File: config.mk
export PLATFORM = asap7
export DESIGN_NAME = pcie_packet_router
export DESIGN_NICKNAME = d
export VERILOG_FILES = /design/src/rtl/pcie_packet_router_pkg.sv /design/src/rtl/pcie_packet_router_out_reg.sv /design/src/rtl/pcie_packet_router.sv
export SDC_FILE = /design/constraint.sdc
export NUM_CORES = 1
export LEC_CHECK = 0
export BUFFER_PORTS_ARGS = -buffer_cell BUFx2_ASAP7_75t_R
export CAP_MARGIN = 25
export CORE_UTILIZATION = 25
export CORNER = TC
export DETAILED_ROUTE_END_ITERATION = 8
export SLEW_MARGIN = 20
export SYNTH_ARGS = -nofsm -noshare
export SYNTH_HDL_FRONTEND = slang
export SYNTH_SLANG_ARGS = --single-unit
File: constraint.sdc
# times in ps, capacitances in fF
create_clock -name clk -period 405 [get_ports clk]
set_clock_uncertainty 15 [all_clocks]
set_input_delay 40.5 -clock clk [delete_from_list [all_inputs] [get_ports clk]]
set_output_delay 40.5 -clock clk [all_outputs]
set_load 1 [all_outputs]
File: src/rtl/pcie_packet_router_pkg.sv
// Shared types and header field layout for the PCIe packet router.
package pcie_packet_router_pkg;

    localparam int PCIE_DATA_W       = 512;
    localparam int PCIE_HDR_DEST_LSB = 0;
    localparam int PCIE_HDR_DEST_W   = 8;
    localparam int PCIE_HDR_LEN_LSB  = 8;
    localparam int PCIE_HDR_LEN_W    = 16;

    typedef enum logic [1:0] {
        HDR  = 2'd0,
        PAY  = 2'd1,
        DROP = 2'd2
    } pcie_router_state_t;

    // Destination app index carried in a header word.
    function automatic logic [PCIE_HDR_DEST_W-1:0] hdr_dest(input logic [PCIE_DATA_W-1:0] w);
        return w[PCIE_HDR_DEST_LSB +: PCIE_HDR_DEST_W];
    endfunction

    // Payload word count carried in a header word.
    function automatic logic [PCIE_HDR_LEN_W-1:0] hdr_len(input logic [PCIE_DATA_W-1:0] w);
        return w[PCIE_HDR_LEN_LSB +: PCIE_HDR_LEN_W];
    endfunction

endpackage

File: src/rtl/pcie_packet_router_out_reg.sv
// One-entry output holding register shared by all app ports.
// A word is presented one-hot to its destination app and held until accepted;
// a new load may coincide with the firing of the current word.
module pcie_router_out_reg #(
    parameter int NUM_APPS = 4,
    parameter int DATA_W   = 512,
    parameter int DEST_W   = 8
) (
    input  logic                clk,
    input  logic                rst_n,
    input  logic                load_i,
    input  logic [DATA_W-1:0]   data_i,
    input  logic [DEST_W-1:0]   dest_i,
    input  logic                last_i,
    input  logic [NUM_APPS-1:0] ready_i,
    output logic [DATA_W-1:0]   data_o,
    output logic [NUM_APPS-1:0] valid_o,
    output logic                last_o,
    output logic                occupied_o,
    output logic                free_o
);

    logic              valid_q;
    logic [DATA_W-1:0] data_q;
    logic [DEST_W-1:0] dest_q;
    logic              last_q;
    logic              fire;

    // Decode one-hot valid; ready on a port without valid has no effect.
    always_comb begin
        valid_o = '0;
        for (int i = 0; i < NUM_APPS; i++) begin
            valid_o[i] = valid_q && (dest_q == DEST_W'(i));
        end
        fire   = |(valid_o & ready_i);
        free_o = !valid_q || fire;
    end

    // Holding register: load wins over fire so back-to-back words stream at full rate.
    always_ff @(posedge clk or negedge rst_n) begin
        if (!rst_n) begin
            valid_q <= 1'b0;
            data_q  <= '0;
            dest_q  <= '0;
            last_q  <= 1'b0;
        end else if (load_i) begin
            valid_q <= 1'b1;
            data_q  <= data_i;
            dest_q  <= dest_i;
            last_q  <= last_i;
        end else if (fire) begin
            valid_q <= 1'b0;
        end
    end

    assign data_o     = data_q;
    assign last_o     = last_q;
    assign occupied_o = valid_q;

endmodule

File: src/rtl/pcie_packet_router.sv
// Routes the unified PCIe packet stream (header + N payload words) to one of
// NUM_APPS inbound app ports; messages to nonexistent apps are consumed and dropped.
module pcie_packet_router
    import pcie_packet_router_pkg::*;
#(
    parameter int NUM_APPS  = 4,
    parameter int CNT_WIDTH = 32
) (
    input  logic                   clk,
    input  logic                   rst_n,
    input  logic [PCIE_DATA_W-1:0] packet_in,
    input  logic                   packet_in_valid,
    output logic                   packet_in_grant,
    output logic [PCIE_DATA_W-1:0] app_data,
    output logic [NUM_APPS-1:0]    app_valid,
    input  logic [NUM_APPS-1:0]    app_ready,
    output logic                   app_last,
    output logic [CNT_WIDTH-1:0]   msg_count,
    output logic [CNT_WIDTH-1:0]   drop_count,
    output logic                   busy
);

    localparam logic [PCIE_HDR_DEST_W-1:0] NUM_APPS_D = PCIE_HDR_DEST_W'(NUM_APPS);
    localparam logic [CNT_WIDTH-1:0]       CNT_ONE    = CNT_WIDTH'(1);

    pcie_router_state_t          state_q, state_d;
    logic [PCIE_HDR_LEN_W-1:0]   remaining_q, remaining_d;
    logic [PCIE_HDR_DEST_W-1:0]  cur_dest_q, cur_dest_d;
    logic [CNT_WIDTH-1:0]        msg_count_q, drop_count_q;
    logic                        grant, load, msg_inc, drop_inc;
    logic                        out_free, out_occupied;
    logic [PCIE_HDR_DEST_W-1:0]  in_dest;
    logic [PCIE_HDR_LEN_W-1:0]   in_len;

    assign in_dest = hdr_dest(packet_in);
    assign in_len  = hdr_len(packet_in);

    // Next-state, grant and output-register load decisions.
    always_comb begin
        state_d     = state_q;
        remaining_d = remaining_q;
        cur_dest_d  = cur_dest_q;
        grant       = 1'b0;
        load        = 1'b0;
        msg_inc     = 1'b0;
        drop_inc    = 1'b0;
        unique case (state_q)
            HDR: begin
                grant = packet_in_valid;
                if (grant && (in_len != '0)) begin
                    remaining_d = in_len;
                    if (in_dest >= NUM_APPS_D) begin
                        drop_inc = 1'b1;
                        state_d  = DROP;
                    end else begin
                        cur_dest_d = in_dest;
                        state_d    = PAY;
                    end
                end
            end
            PAY: begin
                grant = packet_in_valid && out_free;
                if (grant) begin
                    load        = 1'b1;
                    remaining_d = remaining_q - 1'b1;
                    if (remaining_q == 16'd1) begin
                        msg_inc = 1'b1;
                        state_d = HDR;
                    end
                end
            end
            DROP: begin
                grant = packet_in_valid;
                if (grant) begin
                    remaining_d = remaining_q - 1'b1;
                    if (remaining_q == 16'd1) begin
                        state_d = HDR;
                    end
                end
            end
            default: state_d = HDR;
        endcase
    end

    // FSM state, message bookkeeping and statistics counters.
    always_ff @(posedge clk or negedge rst_n) begin
        if (!rst_n) begin
            state_q      <= HDR;
            remaining_q  <= '0;
            cur_dest_q   <= '0;
            msg_count_q  <= '0;
            drop_count_q <= '0;
        end else begin
            state_q     <= state_d;
            remaining_q <= remaining_d;
            cur_dest_q  <= cur_dest_d;
            if (msg_inc)  msg_count_q  <= msg_count_q + CNT_ONE;
            if (drop_inc) drop_count_q <= drop_count_q + CNT_ONE;
        end
    end

    pcie_router_out_reg #(
        .NUM_APPS (NUM_APPS),
        .DATA_W   (PCIE_DATA_W),
        .DEST_W   (PCIE_HDR_DEST_W)
    ) u_out_reg (
        .clk        (clk),
        .rst_n      (rst_n),
        .load_i     (load),
        .data_i     (packet_in),
        .dest_i     (cur_dest_q),
        .last_i     (remaining_q == 16'd1),
        .ready_i    (app_ready),
        .data_o     (app_data),
        .valid_o    (app_valid),
        .last_o     (app_last),
        .occupied_o (out_occupied),
        .free_o     (out_free)
    );

    // Upstream must never dequeue while the router is held in reset.
    assign packet_in_grant = grant && rst_n;
    assign msg_count       = msg_count_q;
    assign drop_count      = drop_count_q;
    assign busy            = (state_q != HDR) || out_occupied;

endmodule

== Word level (Yosys, flattened, before mapping) ==
Cells that the tools add are included.

* $add $sub $neg: 3
* Order comparisons: 1
* Equal/unequal tests: 9
* Muxes and demuxes: 21
* Bitwise operators: 2
* Reduce and logical (&&, ||, !) cells: 21

{| class="wikitable"
|+ Operators with widths
! kind !! count
|-
| $add A32 B1 Y32 const B || 2
|-
| $mux W16 || 3
|-
| $pmux W16 S3 || 1
|-
| $eq A16 B1 Y1 const B || 1
|-
| $eq A8 B2 Y1 const B || 2
|-
| $reduce_bool A16 Y1 || 1
|-
| $sub A16 B1 Y16 const B || 1
|-
| $mux W1 || 10
|-
| $mux W2 || 5
|-
| $eq A8 B1 Y1 const B || 1
|-
| $ge A8 B3 Y1 const B || 1
|-
| $logic_not A8 Y1 || 1
|-
| $logic_and A1 B1 Y1 || 7
|-
| $ne A2 B2 Y1 const B || 3
|-
| $pmux W2 S3 || 1
|-
| $reduce_and A3 Y1 || 2
|-
| $and A4 B4 Y4 || 1
|-
| $reduce_and A4 Y1 || 1
|-
| $reduce_bool A2 Y1 || 2
|-
| $reduce_or A4 Y1 || 1
|-
| $reduce_bool A3 Y1 || 1
|-
| $eq A2 B1 Y1 const B || 1
|-
| $eq A2 B2 Y1 const B || 1
|-
| $logic_not A2 Y1 || 1
|-
| 5 further kinds || 6
|}

* Register bits after elaboration: 612
* Input port bits: 519
* Output and inout bits: 583

== Depth between registers and ports, before layout ==
Gate-level depths: netlist of run 1.

* Word-level depth: 9
* Gate-level depth with buffers: 9
* Gate-level depth less buffers: 5

== Modules after synthesis ==
From an unflattened synthesis of run 1, not the netlist that was laid out.

* Cell total of the unflattened synthesis: 2711
* Area, all modules: 399.288 um2

{| class="wikitable"
|+ By module, submodules not included
! module !! times used !! cells each !! area each (um2) !! sequential area each (um2)
|-
| pcie_router_out_reg || 1 || 2210 || 325.557 || 197.880
|-
| pcie_packet_router || 1 || 501 || 73.731 || 34.117
|}

== Worst setup path after synthesis of run 1 ==
Ideal clock, no wire load.

* Path kind: flip-flop to output port
* Start point: register u_out_reg.dest_q[6]
* End point: output packet_in_grant
* Arrival time: 301.4 ps
* Data required time: 349.5 ps
* Slack: 48.1 ps
* Cell stages (with the launch flop): 10
* Buffers on the path: 4
* Cells stage by stage: DFFASRHQNx1 > AND4x1 > AND5x2 > AO221x1 > BUFx6f > BUFx12f > BUFx12f > BUFx4f > AND2x2 > OA21x2

* Cells in the longest elaborated chain, start to end: 8
* Elaborated cells between the ends (all ways): 14

{| class="wikitable"
|+ Ends and longest elaborated chain
! element !! line !! RTL
|-
| start: declaration || pcie_packet_router_out_reg.sv:25 || <nowiki>logic [DEST_W-1:0] dest_q;</nowiki>
|-
| start signal: assignment || pcie_packet_router_out_reg.sv:49 || <nowiki>dest_q <= dest_i;</nowiki>
|-
| $eq A8 B1 Y1 (tied with other cells) || pcie_packet_router_out_reg.sv:33 || <nowiki>valid_o[i] = valid_q && (dest_q == DEST_W'(i));</nowiki>
|-
| $logic_and A1 B1 Y1 || pcie_packet_router_out_reg.sv:33 ||
|-
| $and A4 B4 Y4 (*) || pcie_packet_router_out_reg.sv:35 || <nowiki>fire = |(valid_o & ready_i);</nowiki>
|-
| $reduce_or A4 Y1 (*) || pcie_packet_router_out_reg.sv:35 ||
|-
| $logic_or A1 B1 Y1 (*) || pcie_packet_router_out_reg.sv:36 || <nowiki>free_o = !valid_q || fire;</nowiki>
|-
| $logic_and A1 B1 Y1 (*) || pcie_packet_router.sv:62 || <nowiki>grant = packet_in_valid && out_free;</nowiki>
|-
| $pmux W1 S2 (*) || pcie_packet_router.sv:47 || <nowiki>unique case (state_q)</nowiki>
|-
| $logic_and A1 B1 Y1 (*) || pcie_packet_router.sv:122 || <nowiki>assign packet_in_grant = grant && rst_n;</nowiki>
|-
| end: declaration || pcie_packet_router.sv:13 || <nowiki>output logic packet_in_grant,</nowiki>
|}

Mark *: on every way between the ends. The rest lies on a longest branch, timed or not.

== Final worst setup path of run 1 ==
* Start point: register u_out_reg.dest_q[4]
* End point: register u_out_reg.data_q[218] (netlist: u_out_reg.data_o[218])

* Cells in the longest elaborated chain, start to end: 8
* Elaborated cells between the ends (all ways): 14

{| class="wikitable"
|+ Ends and longest elaborated chain
! element !! line !! RTL
|-
| $eq A8 B1 Y1 (tied with other cells) || pcie_packet_router_out_reg.sv:33 ||
|-
| $logic_and A1 B1 Y1 || pcie_packet_router_out_reg.sv:33 ||
|-
| $and A4 B4 Y4 (*) || pcie_packet_router_out_reg.sv:35 ||
|-
| $reduce_or A4 Y1 (*) || pcie_packet_router_out_reg.sv:35 ||
|-
| $logic_or A1 B1 Y1 (*) || pcie_packet_router_out_reg.sv:36 ||
|-
| $logic_and A1 B1 Y1 (*) || pcie_packet_router.sv:62 ||
|-
| $mux W1 (*) || pcie_packet_router.sv:63 || <nowiki>if (grant) begin</nowiki>
|-
| $mux W1 (*) || pcie_packet_router.sv:47 ||
|-
| end signal: assignment || pcie_packet_router_out_reg.sv:48 || <nowiki>data_q <= data_i;</nowiki>
|-
| end: declaration || pcie_packet_router_out_reg.sv:24 || <nowiki>logic [DATA_W-1:0] data_q;</nowiki>
|}

Marks and branches as above.
A chain may end at the register's enable or synchronous reset.

==> results of run 1 <==
==> sequential cells by signal, summed over array words and instances (netlist names) <==
signal	count
u_out_reg.dest_q	8
drop_count	32
u_out_reg.occupied_o	1
cur_dest_q	8
msg_count	32
u_out_reg.data_o	512
remaining_q	16
state_q	2
u_out_reg.last_o	1
==> how the worst max path moves through the flow <==
stage	slack (ps)	cells after the start	to
after global placement	-4	8	u_out_reg.dest_q[7]$_DFFE_PN0P_
after global routing	-32	7	packet_in_grant
after floorplan	48	9	packet_in_grant
final	-19	10	u_out_reg.data_o[218]$_DFFE_PN0P_
after detailed placement	-6	8	u_out_reg.dest_q[7]$_DFFE_PN0P_
after CTS	-30	7	packet_in_grant
==> layout make-up <==
class / count / area (um2)
tie cells: 612 / 26.8
repair buffers: 2919 / 221
well taps: 373 / 10.9
flip-flops and latches: 612 / 232
multi-input cells: 1374 / 130
inverters: 593 / 25.9
clock inverters: 7 / 1.17
clock buffers: 57 / 14.4
fillers: 6940 / 961
==> what timing repair did <==
item	in CTS	in global routing
hold buffers	966	742
pin swaps	5	11
hold endpoints to repair	686	455
cloned	1	13
setup endpoints to repair	45	405
setup buffers	7	7
==> where the power goes <==
part / switching [mW] / internal [mW] / leakage (nW) / total (mW)
sequential: 0.0140 / 1.02 / 89.1 / 1.04
clock: 0.670 / 0.752 / 23.3 / 1.42
combinational: 0.209 / 0.285 / 472 / 0.495
total: 0.893 / 2.06 / 584 / 2.95
==> cell families after synthesis <==
logic type	share of synthesized area (%)
compound gates	13.5
xor+xnor	2.36
buf+inv	11.3
flops	56.9
other cells	0.0107
simple gates	16.0
==> synth_stat cells, drive strengths merged, types with 17 or more instances <==
master     count
AND2          17
AND3         540
AO21         530
AOI21         19
BUF          198
DFFASRHQN    612
INV          593
NOR2          18
OR2           17
OR3           29
OR4           45
XNOR2         58
==> stage by stage <==
stage / worst slack, ps / total power, mW
2_1_floorplan: 48.1 / 1.13
3_3_place_gp: -3.91 / 1.27
3_5_place_dp: -5.88 / 1.27
4_1_cts: -29.9 / 2.83
5_1_grt: -31.6 / 3.04
6_report: -18.5 / 2.95
==> worst min-delay path: stages <==
cell and delay [ps]:
BUFx2 15, BUFx2 18, BUFx2 18, BUFx2 17, AND3x1 14, AO21x1 18
==> routing by layer <==
| metal | vias to the layer above | part of all wire, % |
|---|---|---|
| M1 | 15100 | - |
| M2 | 22700 | 30 |
| M3 | 4352 | 46 |
| M4 | 847 | 17 |
| M5 | 4 | 6.5 |
| M6 | 4 | 0 |
| M7 | - | 0.012 |
==> results.sh, run 1 <==
export IMPL_status="finished, violations left"
export IMPL_violations="negative setup slack"
export IMPL_synthTopCellsByArea="DFFASRHQNx1 57%, AND3x1 12%, AO21x1 11%, INVx1 6.4%, XNOR2x2 1.8%"
export IMPL_ys_seq_area_share_pct=56.9
export IMPL_top_usage_layer="M2"
export IMPL_finalSetupViolCount=107
export IMPL_ioPinCount=1102
export IMPL_grt_use_m3_pct=18.0
export IMPL_syn_area_per_cell_um2=0.147
export IMPL_regToRegEndpoint="u_out_reg.data_o[218]$_DFFE_PN0P_"
export IMPL_path_delay_family="buffers and inverters"
export IMPL_use_m2_pct=20.6
export IMPL_hold_depth=6
export IMPL_hp_start="packet_in[236]"
export IMPL_synth_seq_cells=612
export IMPL_m4_length_um=2850
export IMPL_yosysWarnings=1
export IMPL_synth_top_area_cell="DFFASRHQNx1"
export IMPL_route_m3_wl_um=7700
export IMPL_fin_ws_ps=-18.5
export IMPL_area_growth_pct=62.3
export IMPL_grtUsagem4_pct=5.77
export IMPL_avgRoutedWirePerCell_um=2.55
export IMPL_rsz0062_at_grt="true"
export IMPL_cts_sink_count=612
export IMPL_start_util_pct=25.1
export IMPL_die_w_um=42.4
export IMPL_nets=6670
export IMPL_min_period_over_period_pct=105
export IMPL_clock_latency_ps=99
export IMPL_layout_drive_gt1_share_pct=50.1
export IMPL_leakage_nw=584
export IMPL_first_iter_violations=1007
export IMPL_slew_violations=0
export IMPL_utilization_pct=40.8
export IMPL_hold_violations=0
export IMPL_syn_area_um2=408
export IMPL_grt_ovfl_total=0
export IMPL_path_class="register to register"
export IMPL_p_per_area_mw_per_mm2=4460
export IMPL_grt_pass1_vias=35000
export IMPL_cap_violations=0
export IMPL_layout_common_cells="2815 x BUFx2, 612 x DFFASRHQNx1, 612 x TIEHIx1, 593 x INVx1, 540 x AND3x1"
export IMPL_cts_tree="done"
export IMPL_clk_path_buf_depth=3
export IMPL_max_stage_delay_ps=60
export IMPL_grt_pass1_wl_um=21800
export IMPL_cp_data_required_time_ps=482
export IMPL_r2r_cells=10
export IMPL_n_antenna_cell=0
export IMPL_fp_dieH_um=42.4
export IMPL_fin_cells=6547
export IMPL_hpwl_um=11200
export IMPL_slowest_stage="DFFASRHQNx1"
export IMPL_final_common_cell="BUFx2"
export IMPL_core_area_mm2=0.00162
export IMPL_io_buffers=1101
export IMPL_fin_area_um2=662
export IMPL_m2_length_um=5090
export IMPL_vias=43000
export IMPL_hold_path_class="primary input to register"
export IMPL_viasPerCell=6.57
export IMPL_worstMarginPinSlew_ps=209
export IMPL_holdWs_ps=6.17
export IMPL_async_reset_ff_share_pct=100
export IMPL_setup_tns_ps=-773
export IMPL_clk_pin_slew_ps=17
export IMPL_crit_fanout=52
export IMPL_vdd_ir_drop_max_v=0.00299
export IMPL_r2r_start="u_out_reg.dest_q[4]$_DFFE_PN0P_"
export IMPL_critPathLaunchType="register"
export IMPL_grt_max_degree=95
export IMPL_synth_top_area_share_pct=56.9
export IMPL_place_gp_congestion=0.612
export IMPL_relSlewSlack_pct=34.6
export IMPL_htree_levels=2
export IMPL_dr_pass1_iters=4
export IMPL_reg2reg_slack_ps=-19
export IMPL_rows=149
export IMPL_fmax_ghz=2.36
export IMPL_critPathBufInv=5
export IMPL_antenna_left=0
export IMPL_totalWireLength_um=16700
export IMPL_place_area_um2=515
export IMPL_design_die_area_mm2=0.00180
export IMPL_cts_root_buf="BUFx8"
export IMPL_cts_buffers=39
export IMPL_crit_top_cell="BUFx6f"
export IMPL_synth_main_ff_cell="DFFASRHQNx1"
export IMPL_cp_end_kind="register"
export IMPL_finalCriticalPeriod_ps=424
export IMPL_worstPathArrival_ps=501
export IMPL_synth_cell_type_count=35
export IMPL_startpoint="u_out_reg.dest_q[4]$_DFFE_PN0P_"
export IMPL_syn_inst=2778
export IMPL_drc=0
export IMPL_hold_end="u_out_reg.data_o[236]$_DFFE_PN0P_"
export IMPL_crit_chain="AND4x1 -> AND5x1 -> AO221x2 -> BUFx3 -> NAND2x2 -> BUFx6f -> BUFx6f -> BUFx6f -> BUFx10 -> AO21x1"
export IMPL_track_usage_pct=9.81
export IMPL_place_inst=4748
(Power assumes the default switching activity.)
==> run 2: changes to the inputs <==
--- a/config.mk
+++ b/config.mk
@@ -7,9 +7,12 @@
 export LEC_CHECK = 0
 export BUFFER_PORTS_ARGS = -buffer_cell BUFx2_ASAP7_75t_R
 export CAP_MARGIN = 25
+export CELL_PAD_IN_SITES_DETAIL_PLACEMENT = 0
+export CELL_PAD_IN_SITES_GLOBAL_PLACEMENT = 1
 export CORE_UTILIZATION = 25
 export CORNER = TC
 export DETAILED_ROUTE_END_ITERATION = 8
+export PLACE_DENSITY_LB_ADDON = 0.1
 export SLEW_MARGIN = 20
 export SYNTH_ARGS = -nofsm -noshare
 export SYNTH_HDL_FRONTEND = slang
==> results.sh, run 2 (synthesis results as in run 1) <==
export IMPL_viasPerCell=6.26
export IMPL_nets=6837
export IMPL_fp_dieH_um=42.4
export IMPL_n_antenna_cell=0
export IMPL_min_period_over_period_pct=104
export IMPL_p_per_area_mw_per_mm2=4580
export IMPL_rows=149
export IMPL_ioPinCount=1102
export IMPL_grt_max_degree=79
export IMPL_hold_path_class="primary input to register"
export IMPL_avgRoutedWirePerCell_um=2.55
export IMPL_track_usage_pct=10.6
export IMPL_fin_area_um2=674
export IMPL_leakage_nw=589
export IMPL_place_area_um2=518
export IMPL_utilization_pct=41.6
export IMPL_grt_pass1_vias=34100
export IMPL_layout_common_cells="2982 x BUFx2, 612 x DFFASRHQNx1, 612 x TIEHIx1, 593 x INVx1, 539 x AND3x1"
export IMPL_fin_cells=6723
export IMPL_path_delay_family="simple AND/OR/NAND/NOR gates"
export IMPL_grt_pass1_wl_um=22900
export IMPL_slowest_stage="DFFASRHQNx1"
export IMPL_worstMarginPinSlew_ps=239
export IMPL_m4_length_um=1950
export IMPL_drc=0
export IMPL_crit_chain="AND4x2 -> AND5x2 -> AO221x2 -> BUFx12f -> BUFx6f -> BUFx10 -> AND3x1 -> AO21x1"
export IMPL_vias=42100
export IMPL_slew_violations=0
export IMPL_cap_violations=0
export IMPL_cts_root_buf="BUFx8"
export IMPL_clk_path_buf_depth=3
export IMPL_crit_fanout=48
export IMPL_vdd_ir_drop_max_v=0.00376
export IMPL_largest_register_ffs=512
export IMPL_clock_latency_ps=104
export IMPL_start_util_pct=25.1
export IMPL_area_growth_pct=65.3
export IMPL_m2_length_um=6160
export IMPL_path_class="register to register"
export IMPL_finalPower_mw=3.09
export IMPL_cts_sink_count=612
export IMPL_nFillCells=9026
export IMPL_place_gp_congestion=0.577
export IMPL_hpwl_um=12200
export IMPL_finalCriticalPeriod_ps=422
export IMPL_critPathLaunchType="register"
export IMPL_status="finished, violations left"
export IMPL_die_w_um=42.4
export IMPL_grt_ovfl_total=0
export IMPL_fin_ws_ps=-17.4
export IMPL_io_buffers=1101
export IMPL_cts_tree="done"
export IMPL_setup_tns_ps=-423
export IMPL_place_ws_ps=19.9
export IMPL_htree_levels=2
export IMPL_layout_drive_gt1_share_pct=51.5
export IMPL_core_area_mm2=0.00162
export IMPL_max_stage_delay_ps=63
export IMPL_critPathBufInv=3
export IMPL_design_die_area_mm2=0.00180
export IMPL_cp_data_required_time_ps=469
export IMPL_totalWireLength_um=17100
export IMPL_hold_violations=0
export IMPL_antenna_left=0
export IMPL_first_iter_violations=706
export IMPL_holdWs_ps=5.86
export IMPL_finalSetupViolCount=60
export IMPL_dr_pass1_iters=4
export IMPL_clk_pin_slew_ps=15
export IMPL_violations="negative setup slack"
export IMPL_final_common_cell="BUFx2"
export IMPL_place_inst=4760
export IMPL_fmax_ghz=2.37
export IMPL_worstPathArrival_ps=486
export IMPL_cp_end_kind="register"
export IMPL_cts_buffers=41
export IMPL_relSlewSlack_pct=25.3
export IMPL_route_m3_wl_um=8130
export IMPL_rsz0062_at_grt="true"
-- run 2: worst paths after layout --
kind	startpoint	end	slack, ps	depth (start not counted)
worst max register to register	u_out_reg.dest_q[6]$_DFFE_PN0P_	u_out_reg.data_o[202]$_DFFE_PN0P_	-17	8
worst min-delay path	packet_in[363]	u_out_reg.data_o[363]$_DFFE_PN0P_	6	6
worst min register to register	u_out_reg.dest_q[6]$_DFFE_PN0P_	u_out_reg.dest_q[6]$_DFFE_PN0P_	43	1
worst max-delay path	u_out_reg.dest_q[6]$_DFFE_PN0P_	u_out_reg.data_o[202]$_DFFE_PN0P_	-17	8
max in group asynchronous	rst_n	u_out_reg.data_o[314]$_DFFE_PN0P_	213	7
min in group asynchronous	rst_n	u_out_reg.data_o[3]$_DFFE_PN0P_	14	5
-- run 2: metal layers --
metal	up-vias	GRT usage (%)	part of all wire [%]
M1	15400	-	-
M2	23300	21.9	36
M3	2540	20.1	47
M4	781	5.87	11
M5	4	4.47	5.2
M6	0	0	0
M7	-	0	0
-- run 2: where the power goes --
group	internal (mW)	total [mW]	switching, mW
Clock	0.830	1.53	0.698
Sequential	1.02	1.04	0.0140
Combinational	0.312	0.525	0.213
-- run 2: area by class of cell --
type                            count  area, um2  area share (%)
Tap cell                          373       10.9            1.61
Multi-Input combinational cell   1374        130            19.3
Clock buffer                       68       16.2            2.41
Tie cell                          612       26.8            3.97
Sequential cell                   612        232            34.4
Timing Repair Buffer             3084        232            34.4
Clock inverter                      7      0.656          0.0973
Inverter                          593       25.9            3.85
-- run 2: what timing repair did --
item	CTS	global route
setup buffers	6	8
endpoints found under the setup margin	1	473
endpoints found under the hold margin	684	516
hold buffers	969	902
pin swaps	4	4
cloned	1	3
-- run 2: worst register-to-register path: stages, from the launching register on --
cell         delay (ps)
DFFASRHQNx1          63
AND4x2               44
AND5x2               36
AO221x2              39
BUFx12f              20
BUFx6f               37
BUFx10               44
AND3x1               85
AO21x1               18
==> run 3: changes to the inputs <==
--- a/config.mk
+++ b/config.mk
@@ -9,9 +9,10 @@
 export CAP_MARGIN = 25
 export CELL_PAD_IN_SITES_DETAIL_PLACEMENT = 0
 export CELL_PAD_IN_SITES_GLOBAL_PLACEMENT = 1
-export CORE_UTILIZATION = 25
+export CORE_AREA = 1 1 37.1 37.3
 export CORNER = TC
 export DETAILED_ROUTE_END_ITERATION = 8
+export DIE_AREA = 0 0 38.1 38.3
 export PLACE_DENSITY_LB_ADDON = 0.1
 export SLEW_MARGIN = 20
 export SYNTH_ARGS = -nofsm -noshare
==> results.sh, run 3 (synthesis results as in run 1) <==
export IMPL_status="finished, violations left"
export IMPL_violations="negative setup slack"
export IMPL_vias=41200
export IMPL_fp_dieH_um=38.3
export IMPL_finalCriticalPeriod_ps=422
export IMPL_antenna_left=0
export IMPL_cts_root_buf="BUFx8"
export IMPL_hold_violations=0
export IMPL_io_buffers=1101
export IMPL_totalWireLength_um=16000
export IMPL_worstPathArrival_ps=483
export IMPL_cts_sink_count=612
export IMPL_cp_end_kind="register"
export IMPL_max_stage_delay_ps=60
export IMPL_final_common_cell="BUFx2"
export IMPL_hold_path_class="primary input to register"
export IMPL_m2_length_um=5360
export IMPL_avgRoutedWirePerCell_um=2.45
export IMPL_fin_ws_ps=-17.4
export IMPL_rows=134
export IMPL_htree_levels=2
export IMPL_ioPinCount=1102
export IMPL_m4_length_um=2320
export IMPL_largest_register_ffs=512
export IMPL_slew_violations=0
export IMPL_place_gp_congestion=0.583
export IMPL_route_m3_wl_um=7200
export IMPL_leakage_nw=604
export IMPL_drc=0
export IMPL_grt_ovfl_total=0
export IMPL_path_delay_family="simple AND/OR/NAND/NOR gates"
export IMPL_clock_latency_ps=99
export IMPL_critPathLaunchType="register"
export IMPL_start_util_pct=31.3
export IMPL_dr_pass1_iters=4
export IMPL_area_growth_pct=61.9
export IMPL_nets=6686
export IMPL_vdd_ir_drop_max_v=0.00283
export IMPL_cp_data_required_time_ps=465
export IMPL_grt_pass1_wl_um=21700
export IMPL_core_area_mm2=0.00131
export IMPL_layout_common_cells="2850 x BUFx2, 612 x DFFASRHQNx1, 612 x TIEHIx1, 593 x INVx1, 540 x AND3x1"
export IMPL_crit_chain="AND4x2 -> AND5x2 -> AO221x2 -> BUFx6f -> BUFx4f -> BUFx16f -> AND3x1 -> BUFx2 -> AO21x1"
export IMPL_cap_violations=0
export IMPL_design_die_area_mm2=0.00146
export IMPL_track_usage_pct=12.2
export IMPL_die_w_um=38.1
export IMPL_nFillCells=7528
export IMPL_slowest_stage="DFFASRHQNx1"
export IMPL_finalSetupViolCount=81
export IMPL_min_period_over_period_pct=104
export IMPL_clk_pin_slew_ps=19
export IMPL_cts_buffers=38
export IMPL_setup_tns_ps=-615
export IMPL_grt_max_degree=104
export IMPL_p_per_area_mw_per_mm2=4440
export IMPL_relSlewSlack_pct=26.4
export IMPL_layout_drive_gt1_share_pct=50.3
export IMPL_n_antenna_cell=0
export IMPL_worstMarginPinSlew_ps=235
export IMPL_path_class="register to register"
export IMPL_grt_pass1_vias=33500
export IMPL_hpwl_um=11200
export IMPL_cts_tree="done"
export IMPL_viasPerCell=6.31
export IMPL_finalPower_mw=2.93
export IMPL_clk_path_buf_depth=3
export IMPL_crit_fanout=51
export IMPL_first_iter_violations=909
export IMPL_rsz0062_at_grt="true"
export IMPL_critPathBufInv=4
export IMPL_fmax_ghz=2.37
[run 3: cell count changes in the layout (fill, tap and decap cells not counted), sizes merged]
| cell | previous run | this run |
|---|---|---|
| BUF | 3152 | 2998 |
[run 3: what timing repair did]
| action | CTS | global route |
|---|---|---|
| pin swaps | 7 | 17 |
| hold endpoints to repair | 615 | 312 |
| setup endpoints to repair | 1 | 261 |
| hold buffers | 957 | 787 |
| gates cloned | 0 | 4 |
| setup buffers | 13 | 4 |
[run 3: final cells by class]
| type | count | area (um2) | area share (%) |
|---|---|---|---|
| clock buffers | 62 | 15.5 | 2.35 |
| flip-flops and latches | 612 | 232 | 35.1 |
| inverters | 593 | 25.9 | 3.93 |
| well taps | 336 | 9.80 | 1.48 |
| repair buffers | 2936 | 220 | 33.3 |
| tie cells | 612 | 26.8 | 4.05 |
| multi-input cells | 1374 | 130 | 19.7 |
| clock inverters | 7 | 0.554 | 0.0839 |
[run 3: path summary, 6_finish.rpt]
path	startpoint	to	slack, ps	depth (start not counted)
worst min-delay path	packet_in[381]	u_out_reg.data_o[381]$_DFFE_PN0P_	8	6
worst max-delay path	u_out_reg.dest_q[7]$_DFFE_PN0P_	u_out_reg.data_o[252]$_DFFE_PN0P_	-17	9
min in group asynchronous	rst_n	u_out_reg.data_o[37]$_DFFE_PN0P_	9	5
worst min register to register	cur_dest_q[2]$_DFFE_PN0P_	cur_dest_q[2]$_DFFE_PN0P_	44	1
max in group asynchronous	rst_n	u_out_reg.data_o[439]$_DFFE_PN0P_	264	5
worst max register to register	u_out_reg.dest_q[7]$_DFFE_PN0P_	u_out_reg.data_o[252]$_DFFE_PN0P_	-17	9
[run 3: tightest hold or removal path, delay by kind of cell]
kind	cells	cell delay, ps
buf+inv	4	68
compound gates	1	17
simple gates	1	13
[run 3: power breakdown]
| part | switching (mW) | total, mW | internal, mW |
|---|---|---|---|
| combinational | 0.182 | 0.419 | 0.237 |
| sequential | 0.0143 | 1.04 | 1.02 |
| clock | 0.676 | 1.48 | 0.800 |
| total | 0.872 | 2.93 | 2.06 |
[run 3: layer usage]
metal	track usage (%)	share of wire, %	vias to the layer above
M1	-	-	15100
M2	25.0	34	22400
M3	22.3	45	2959
M4	7.94	15	731
M5	5.63	6.9	4
M6	0	0	2
M7	0	0.0063	-
[run 3: stage by stage]
stage / area, um2 / util (%) / setup WS [ps] / hold WS (ps) / std cells
after floorplan: 435 / - / 48.1 / 4.34 / 3389
after global placement: 513 / 39.3 / 20.9 / 42.2 / 4699
after detailed placement: 513 / 39.3 / 15.1 / 42.2 / 4699
after CTS: 600 / 46.0 / -10.7 / -52.0 / 5738
after global routing: 660 / 50.6 / -24.9 / -1.95 / 6532
final: 660 / 50.6 / -17.4 / 7.81 / 6532
